`src/rtl/uart_pkt_responder.sv`:
```
// Device-side UART packet responder: sync hunt, payload, checksum, ACK/NAK reply.
// Define UART_PKT_ECHO_EN to replay the payload after each ACK.
module uart_pkt_responder #(
    parameter int         PKT_LEN     = 9,
    parameter logic [7:0] SYNC_BYTE   = 8'hA5,
    parameter logic [7:0] ACK_BYTE    = 8'h06,
    parameter logic [7:0] NAK_BYTE    = 8'h15,
    parameter int         TIMEOUT_CYC = 10_000
) (
    input  logic       i_clk,
    input  logic       i_rst,
    input  logic [7:0] i_rx_data,
    input  logic       i_rx_data_rdy,
    input  logic       i_frm_err,
    input  logic       i_transmission,
    output logic [7:0] o_tx_data,
    output logic       o_send_data,
    output logic [7:0] o_pld_data,
    output logic       o_pld_valid,
    output logic       o_pld_last,
    output logic       o_pkt_ok,
    output logic       o_pkt_err,
    output logic       o_overrun
);
    localparam int            TW       = $clog2(TIMEOUT_CYC + 1);
    localparam logic [TW-1:0] TO_MAX   = TW'(TIMEOUT_CYC - 1);
    localparam logic [6:0]    CNT_CHK  = 7'(PKT_LEN - 1);
    localparam logic [6:0]    CNT_LAST = 7'(PKT_LEN - 2);

    typedef enum logic [2:0] {
        IDLE, RECV, CHECK, SEND, WAIT_BUSY, WAIT_DONE
`ifdef UART_PKT_ECHO_EN
        , ECHO
`endif
    } state_t;

    state_t        state, state_n;
    logic [6:0]    count;
    logic [7:0]    sum;
    logic          err;
    logic [TW-1:0] timer;
    logic          timeout;
    logic          timeout_err;
    logic          is_chk;
    logic          rx_busy;

    assign is_chk  = (count == CNT_CHK);
    assign rx_busy = (state != IDLE) && (state != RECV);

    // Combinational so the request lands two cycles after the checksum strobe.
    assign o_send_data = (state == SEND) && !i_transmission;
    assign o_pkt_ok    = (state == CHECK) && !err;
    assign o_pkt_err   = ((state == CHECK) && err) || timeout_err;

`ifdef UART_PKT_ECHO_EN
    localparam int IW = (PKT_LEN > 3) ? $clog2(PKT_LEN - 2) : 1;
    logic [7:0] pld_buf [2**IW];
    logic [6:0] echo_idx;

    always_ff @(posedge i_clk) begin
        if (state == RECV && i_rx_data_rdy && !is_chk)
            pld_buf[IW'(count - 7'd1)] <= i_rx_data;
    end
`endif

    always_ff @(posedge i_clk or posedge i_rst) begin
        if (i_rst) state <= IDLE;
        else       state <= state_n;
    end

    always_comb begin
        state_n = state;
        timeout = 1'b0;
        unique case (state)
            IDLE: begin
                if (i_rx_data_rdy && !i_frm_err && i_rx_data == SYNC_BYTE)
                    state_n = RECV;
            end
            RECV: begin
                if (i_rx_data_rdy) begin
                    if (is_chk) state_n = CHECK;
                end else if (timer == TO_MAX) begin
                    state_n = IDLE;
                    timeout = 1'b1;
                end
            end
            CHECK:     state_n = SEND;
            SEND:      if (!i_transmission) state_n = WAIT_BUSY;
            WAIT_BUSY: if (i_transmission) state_n = WAIT_DONE;
            WAIT_DONE: begin
                if (!i_transmission) begin
`ifdef UART_PKT_ECHO_EN
                    state_n = (!err && echo_idx != CNT_LAST) ? ECHO : IDLE;
`else
                    state_n = IDLE;
`endif
                end
            end
`ifdef UART_PKT_ECHO_EN
            ECHO:      state_n = SEND;
`endif
            default:   state_n = IDLE;
        endcase
    end

    always_ff @(posedge i_clk or posedge i_rst) begin
        if (i_rst) begin
            count       <= '0;
            sum         <= '0;
            err         <= 1'b0;
            timer       <= '0;
            o_tx_data   <= '0;
            o_pld_data  <= '0;
            o_pld_valid <= 1'b0;
            o_pld_last  <= 1'b0;
            o_overrun   <= 1'b0;
            timeout_err <= 1'b0;
`ifdef UART_PKT_ECHO_EN
            echo_idx    <= '0;
`endif
        end else begin
            o_pld_valid <= 1'b0;
            o_pld_last  <= 1'b0;
            o_overrun   <= i_rx_data_rdy && rx_busy;
            timeout_err <= timeout;
            unique case (state)
                IDLE: begin
                    if (state_n == RECV) begin
                        count <= 7'd1;
                        sum   <= '0;
                        err   <= 1'b0;
                        timer <= '0;
                    end
                end
                RECV: begin
                    if (i_rx_data_rdy) begin
                        timer <= '0;
                        count <= count + 7'd1;
                        err   <= err | i_frm_err | (is_chk && i_rx_data != sum);
                        if (!is_chk) begin
                            sum         <= sum + i_rx_data;
                            o_pld_data  <= i_rx_data;
                            o_pld_valid <= 1'b1;
                            o_pld_last  <= (count == CNT_LAST);
                        end
                    end else begin
                        timer <= timer + 1'b1;
                    end
                end
                CHECK: begin
                    o_tx_data <= err ? NAK_BYTE : ACK_BYTE;
`ifdef UART_PKT_ECHO_EN
                    echo_idx  <= '0;
`endif
                end
`ifdef UART_PKT_ECHO_EN
                ECHO: begin
                    o_tx_data <= pld_buf[IW'(echo_idx)];
                    echo_idx  <= echo_idx + 7'd1;
                end
`endif
                default: ;
            endcase
        end
    end
endmodule

```
`config.mk`:
```
export PLATFORM = ihp-sg13g2
export DESIGN_NAME = uart_pkt_responder
export DESIGN_NICKNAME = d
export VERILOG_FILES = /design/src/rtl/uart_pkt_responder.sv
export SDC_FILE = /design/constraint.sdc
export NUM_CORES = 1
export LEC_CHECK = 0
export BUFFER_PORTS_ARGS = -buffer_cell sg13g2_buf_2
export CORE_ASPECT_RATIO = 0.6
export CORE_MARGIN = 20
export CORE_UTILIZATION = 45
export DETAILED_ROUTE_END_ITERATION = 8
export HOLD_SLACK_MARGIN = 0.06
export PLACE_DENSITY_LB_ADDON = 0.3
export SYNTH_ARGS = -nofsm -noshare
export SYNTH_HDL_FRONTEND = slang
export SYNTH_SLANG_ARGS = --single-unit
```
`constraint.sdc`:
```
create_clock -name i_clk -period 1.35 [get_ports i_clk]
set_input_delay 0.135 -clock i_clk [delete_from_list [all_inputs] [get_ports i_clk]]
set_output_delay 0.135 -clock i_clk [all_outputs]
set_load 0.02 [all_outputs]
```
# == Yosys cells after proc, flatten, opt, wreduce, memory -nomap -nowiden ==
# Cells that the tools add are included.
# W data, S select, Z words.
# classes
addsub,3
n_reduce_logical,19
eq_ne,15
n_bitwise,3
mux,31
# ops
op,n
$mux W14,2
$pmux W14 S2,1
$mux W8,3
$mux W3,7
$pmux W3 S6,1
$pmux W8 S2,1
$add A14 B1 Y14 const B,1
$eq A14 B14 Y1 const B,1
$mux W7,2
$pmux W7 S2,1
$mux W1,11
$add A8 B8 Y8,1
$eq A8 B8 Y1 const B,1
$logic_and A1 B1 Y1,8
$ne A8 B8 Y1,1
$add A7 B1 Y7 const B,1
$eq A7 B3 Y1 const B,1
$eq A7 B4 Y1 const B,1
$eq A3 B1 Y1 const B,2
$eq A3 B2 Y1 const B,2
$eq A3 B3 Y1 const B,2
$ne A2 B2 Y1 const B,3
$reduce_and A3 Y1,2
$mux W5,1
11 further kinds,14
# word_totals
elab_cells,82
output_inout_bits,22
reg_bits,53
inputBits,13

# == Logic depth before layout (Yosys ltp) ==
# Gate-level depths: netlist of the first run.
# logic_depth
depth_word,8
ltp_mapped,10

# == Least setup slack after synthesis of the first run ==
# Ideal clock, no wire load.
# synth_timing
kind,register to register
startpoint,register sum[1]
endpoint,register sum[7]
n_path_buf,0
t_arrival_ps,1250
required_ps,1231
slack_ps,-19
period_less_slack_ps,1369
stages_incl_launch_ff,9
cell_sequence,dfrbpq_1 -> a22oi_1 -> o21ai_1 -> a21oi_2 -> o21ai_1 -> and2_2 -> a21oi_2 -> or4_1 -> a21o_1
# synth_via
elab_chain_cells,4
# synth_lines
item,line_no,source
from (decl),39,logic [7:0] sum;
from (signal assigned),141,sum <= sum + i_rx_data;
$add A8 B8 Y8,141,
$mux W8,140,if (!is_chk) begin
$mux W8,136,if (i_rx_data_rdy) begin
$pmux W8 S2,126,unique case (state)
# No other way between the ends. The select of a mux whose other input is x is not followed.
# A chain may end at the register's enable or synchronous reset.

# == Worst setup path after layout of the first run ==
# Same ends and word-level chain as after synthesis.

==> results.md, run 1 <==
- Status: complete, but fails checks
- Failing checks: negative setup slack
- Power per cell area: 820 mW/mm2
- Slew headroom: 0.912
- Startpoint Class: flip-flop
- Layout cell share with drive strength beyond 1: 0.188
- First-pass GRT wire length: 13700 um
- Synth Warn #: 1
- Layout Skew: 0.00864 ns
- Vias post-DR: around 2200
- Final wirelength: 8520 um
- CP Max Fanout: 4
- I/O pin total: 35
- Mean Syn Cell Area: 16.6 um2
- CTS Sinks: 48
- Antenna diodes: 0
- Hpwl dp: roughly 6700 um
- Worst hold path class: in2reg
- Gr ovfl total: 0
- Seq pwr share: 0.575
- Net switching fraction of the power: 0.272
- Clock H-tree levels: 3
- CTS tree: done
- Leakage: between 0.3 and 0.4 uW
- Critical path class: reg2reg
- Overall power: 4560 uW
- Num CTS Buffers: 9
- CTS root buf: buf_4
- Post-DP Area: about 0.0053 mm2
- Pin count of the biggest net entering global routing: 9
- DRT Pass-1 Iters: 4
- Final Slew Violations: 0
- Area growth, synth to finish: 17.3%
- Final setup TNS: -0.000485 ns
- Cell taking the most area after synthesis: dfrbpq_1
- Setup ws final: -0.000485 ns
- Top Metal Used: Metal4
- Mapped cell area: 0.00474 mm2
- Vias in the first global route: ~2400
- Unique cell type count in the Yosys netlist: 36
- Max cap viols: 0
- Horiz. Die Dim: 172 um
- Routability Congestion: 0.500
- Fin. Hold Viols: 0
- Min Hold Slack: 0.0970 ns
- CP Capture Type: flip-flop
- Worst-path clk slew: 0.05 ns
- Peak supply drop: roughly 15 mV
- Sequential cell area fraction in the yosys report: 0.496
- Worst skew pair latency: 0.25 ns
- Initial antenna violation count: 0
- Metal3 WL: around 4500 um
- Rows: 20
- Gr usage total: 0.0591
- Reg2reg setup slack: -0.0005 ns
- Tmin final: around 1.4 ns
- Routed WL per cell: ~23 um
- RSZ-0062 raised after global routing: yes
- Fmax: 740 MHz
- Final setup vio count: 1
- Avg Vias per Cell: 5.80
- Clock power share: 0.136
- Die area: 0.0206 mm2
- Metal2 Wirelength: 3980 um
- Post-Synthesis Cells: 285
- DR WL Metal4: 55 um
- Layout Cell Area excl Fill: 0.00556 mm2
- Tap cells: 0
- Max-fanout violation count: 0
- Die H: 119 um
- Initial drt markers: around 50
- Post-route DRC: 0
- Utilization after layout: 0.557
- Combinational Power Share: 0.290
- ANT nets after route: 0
- Clk buf depth: 2
- Share of the synthesized area in the top cell type: 0.496
- Critical path data arrival time: about 1.5 ns
- Critical Path RT: ~1.5 ns
- Final period util: 1.00
- Largest cells by area after synthesis: dfrbpq_1, o21ai_1, nand2_1
- Nets: 387
- Seq cells post-synth: 48
- Initial core utilization: 0.475
- Switch Pwr: about 1200 uW
- Cell-internal power: approximately 3300 uW
- Core area: between 0.009 and 0.01 mm2
- Worst Max-Slew Pin Slew: between 0.2 and 0.25 ns
- IO buf count: 30
## state kept, by name, indices dropped and copies added (netlist names)
name and flops:
count 7, err 1, o_overrun 1, o_pld_data 8, o_pld_last 1, o_pld_valid 1, o_tx_data 3, state 3
sum 8, timeout_err 1, timer 14
## per-stage QoR
| step | setup WS (ns) | cells |
|---|---|---|
| final | -0.000485 | 378 |
| after global routing | -0.0782 | 378 |
| after detailed placement | -0.0602 | 357 |
| after floorplan | 0.0111 | 288 |
| after global placement | -0.0252 | 357 |
| after CTS | 0.00562 | 373 |
## final cells by class
cell class	instances	area (um2)
Fill cell	552	4420
Sequential cell	48	2360
Multi-Input combinational cell	214	2220
Timing Repair Buffer	86	715
Clock buffer	15	174
Inverter	11	59.9
Tie cell	4	29.0
## cells in the mapped netlist
master and n:
dfrbpq_1 48, o21ai_1 32, nand2_1 31, nor2_1 25
xor2_1 13, inv_1 11, xnor2_1 11, a21oi_1 10
nand2b_1 10, and2_1 9, mux2_1 9, a21o_1 7
buf_1 7, nor3_1 7, nor4_1 6, a22oi_1 5
nand3_1 5, nand4_1 5, nor2b_1 5, a21oi_2 4
nand3b_1 4, or2_1 3, and3_2 2, and4_1 2
buf_2 2, nor4_2 2, and2_2 1, buf_4 1
buf_8 1, nand2b_2 1, nor2_2 1, nor3_2 1
or2_2 1, or3_1 1, or4_1 1, tielo 1
## cells by family (layout without fill, tap and decap cells)
| logic type | Yosys count | in the layout | synth area share |
|---|---|---|---|
| xor gates and xnor gates | 24 | 24 | 0.0735 |
| DFF | 48 | 48 | 0.496 |
| AOI/OAI and AO/OA | 58 | 58 | 0.123 |
| other | 1 | 4 | 0.00153 |
| buffers and inverters | 22 | 112 | 0.0352 |
| muxes | 9 | 9 | 0.0345 |
| and+or+nand+nor | 123 | 123 | 0.236 |
## worst max-delay path, stage by stage, from the launching register on
cell and delay [ns]:
dfrbpq_2 0.20, a22oi_1 0.08, o21ai_1 0.10, buf_2 0.12, a21oi_2 0.07, o21ai_1 0.14, and2_2 0.17, nor4_1 0.05
or4_1 0.21, a21o_1 0.11
## placed cells by master (no fill, tap or decap), drive strengths merged, types with 4 or more instances in the layout
master    n
xnor2    11
o21ai    32
and2     10
nor4      8
a21o      7
a21oi    14
buf     101
dfrbpq   48
nand2    31
nor2     26
a22oi     5
mux2      9
tielo     4
nand2b   11
inv      11
xor2     13
nor3      8
nand3b    4
or2       4
nor2b     5
nand3     5
nand4     5
## path summary, 6_finish.rpt
check | startpoint | endpoint | depth (start not counted)
worst max register to register | sum[1]$_DFFE_PP0P_ | sum[7]$_DFFE_PP0P_ | 9
max in group asynchronous | i_rst | count[1]$_DFFE_PP0P_ | 4
worst min register to register | o_pld_data[7]$_DFFE_PP0P_ | o_pld_data[7]$_DFFE_PP0P_ | 2
worst max-delay path | sum[1]$_DFFE_PP0P_ | sum[7]$_DFFE_PP0P_ | 9
min in group asynchronous | i_rst | o_pld_data[5]$_DFFE_PP0P_ | 2
worst min-delay path | i_rx_data_rdy | o_overrun$_DFF_PP0_ | 2
## power by group through the flow
stage	registers (uW)	clock network (uW)	logic (uW)
detailed placement	2640	0	1290
global placement	2630	0	1260
CTS	2620	642	1310
finish	2620	618	1320
floorplan	2720	0	760
global route	2660	693	1460
## routing by layer
metal   up-vias  global-route usage
Metal5        -                   0
Metal4        0                   0
Metal3       22               0.112
Metal2      977               0.125
Metal1     1193                   -
## timing repair
action                     in CTS  in global routing
setup endpoints to repair       3                 15
gates resized for setup         3                  6
pin swaps                       3                 10
hold buffers                    0                  0
setup buffers                   1                  5
Note: power is estimated with default switching activity, not from simulation.
==> run 2: changes to the inputs <==
clock period = 1.2 ns   (was 1.35 ns; I/O delays follow)
==> run 2 against run 1 <==
The flow still finishes with violations (negative setup slack). Sequential share of layout area fell by 4.5 points. Worst setup slack got worse by 0.16 ns. Critical path depth rose by 1. Die area did not move. Clock power rose by 15%. Maximum frequency fell by 0.83%. Routed wire length rose by 13%. Largest power group unchanged.
==> results.md, run 2 (synthesized netlist as in run 1, its figures left out) <==
- Biggest regs: timer: 14 flops, o_pld_data: 8 flops, sum: 8 flops
- Setup ws final: -0.162 ns
- Die H: 119 um
- Startpoint Class: flip-flop
- Worst Max-Slew Pin Slew: 0.234 ns
- Hold Crit Start: i_rx_data_rdy
- Clk buf depth: 2
- Horiz. Die Dim: 172 um
- DRT Pass-1 Iters: 4
- Vias post-DR: 2393
- Post-route DRC: 0
- Hpwl dp: 7140 um
- Critical Path RT: 1.33 ns
- I/O pin total: 35
- Failing checks: negative setup slack
- Num CTS Buffers: 9
- Final setup TNS: -1.15 ns
- Initial drt markers: 122
- Critical path data arrival time: 1.49 ns
- Worst hold path class: in2reg
- Hold-fix buffers, CTS: 0
- RR Endpoint: sum[7]$_DFFE_PP0P_
- Final period util: 1.13
- RSZ-0062 raised after global routing: yes
- Leakage: between 0.2 and 0.3 uW
- Layout Cell Area excl Fill: 0.00621 mm2
- Most common cell after layout, fill and taps aside: buf_1
- Die area: 0.0206 mm2
- Gr ovfl total: 0
- Hold endpoint: o_overrun$_DFF_PP0_
- Pre-CTS setup slack: -0.168 ns
- Avg Vias per Cell: 5.63
- Routability Congestion: ~0.5
- Non-filler instance count after layout: 425
- Most frequent cells in the layout: buf_1, buf_2, dfrbpq_1
- Min Hold Slack: 0.104 ns
- Gr usage total: 0.0656
- Placed Cells incl. Taps: 385
- Nets: 433
- IO buf count: 30
- CP Max Fanout: 3
- Max-fanout violation count: 0
- ANT nets after route: 0
- Final wirelength: about 9600 um
- Fill cell count: 531
- CP Capture Type: flip-flop
- Worst skew pair latency: about 0.23 ns
- Initial core utilization: 0.475
- Hold-critical path depth: 2
- Peak supply drop: between 9 and 10 mV
- CTS tree: done
- Max cap viols: 0
- Pin count of the biggest net entering global routing: 9
- Seq. cell area: 0.00236 mm2
- Vias in the first global route: 2581
- Rows: 20
- Layout Skew: 0.00375 ns
- Antenna diodes: 0
- Final setup vio count: 14
- Layout cell share with drive strength beyond 1: 0.249
- Core area: 0.00998 mm2
- Multi-input logic area: roughly 0.0023 mm2
- CTS root buf: buf_4
- Area growth, synth to finish: 31.1%
- Final Slew Violations: 0
- Critical path class: reg2reg
- Fmax: around 730 MHz
- Tap cells: 0
- R2R depth: 10
- Clock H-tree levels: 3
- Status: complete, but fails checks
- Reg2reg setup slack: -0.16 ns
- Post-DP Area: 0.00560 mm2
- Reg2reg start: sum[1]$_DFFE_PP0P_
- Fin. Hold Viols: 0
- Number of flip-flops in the largest register: 14
- Worst-path clk slew: 0.05 ns
- Initial antenna violation count: 0
- First-pass GRT wire length: ~15000 um
- Slew headroom: 0.907
- Routed WL per cell: 22.6 um
- CTS Sinks: 48
- Largest Register: timer
- Power per cell area: 908 mW/mm2
- Tmin final: 1.36 ns
## run 2: cell count changes in the layout (fill, tap and decap cells not counted), moves of 7 or more
cell / before / now
nand2_2: 2 / 10
buf_8: 0 / 7
buf_2: 38 / 49
buf_1: 51 / 79
nand2_1: 29 / 21
## run 2: power breakdown
part           switching (uW)  total, uW  internal (uW)
Sequential                157       2900           2740
Clock                     367        709            341
Combinational            1040       2030            991
Total                    1560       5640           4080
## run 2: worst max path at each step
stage	depth (start not counted)	from	end	slack (ns)
after floorplan	8	sum[1]$_DFFE_PP0P_	sum[7]$_DFFE_PP0P_	-0.13
after global placement	10	i_rx_data[0]	sum[7]$_DFFE_PP0P_	-0.12
after detailed placement	9	i_rx_data[1]	sum[7]$_DFFE_PP0P_	-0.17
after CTS	8	sum[1]$_DFFE_PP0P_	sum[7]$_DFFE_PP0P_	-0.14
after global routing	10	sum[1]$_DFFE_PP0P_	sum[5]$_DFFE_PP0P_	-0.25
final	10	sum[1]$_DFFE_PP0P_	sum[7]$_DFFE_PP0P_	-0.16
## run 2: final cells by class
type	count	share of cell area
Multi-Input combinational cell	214	0.370
Tie cell	4	0.00467
Timing Repair Buffer	132	0.206
Clock buffer	16	0.0292
Inverter	11	0.0105
Sequential cell	48	0.379
## run 2: critical path: stages (launching register included)
cell      delay [ns]
dfrbpq_2        0.20
a22oi_1         0.09
o21ai_1         0.10
buf_2           0.12
a21oi_2         0.08
o21ai_1         0.14
buf_2           0.13
a21oi_2         0.07
nor2_2          0.07
mux2_1          0.16
a21o_1          0.10
## run 2: what timing repair did
item / in CTS / in global routing
gates resized for setup: 18 / 31
pin swaps: 15 / 17
setup buffers: 21 / 10
setup endpoints to repair: 29 / 36
## run 2: metal layers
layer	wire, um	track usage
Metal2	4600	0.143
Metal3	4850	0.121
Metal4	159	0
Metal5	14	0
## run 2: stage by stage
stage,utilization,total power (uW)
floorplan,-,3930
global placement,0.561,4550
detailed placement,0.561,4600
CTS,0.604,5490
global route,0.623,5950
finish,0.623,5640
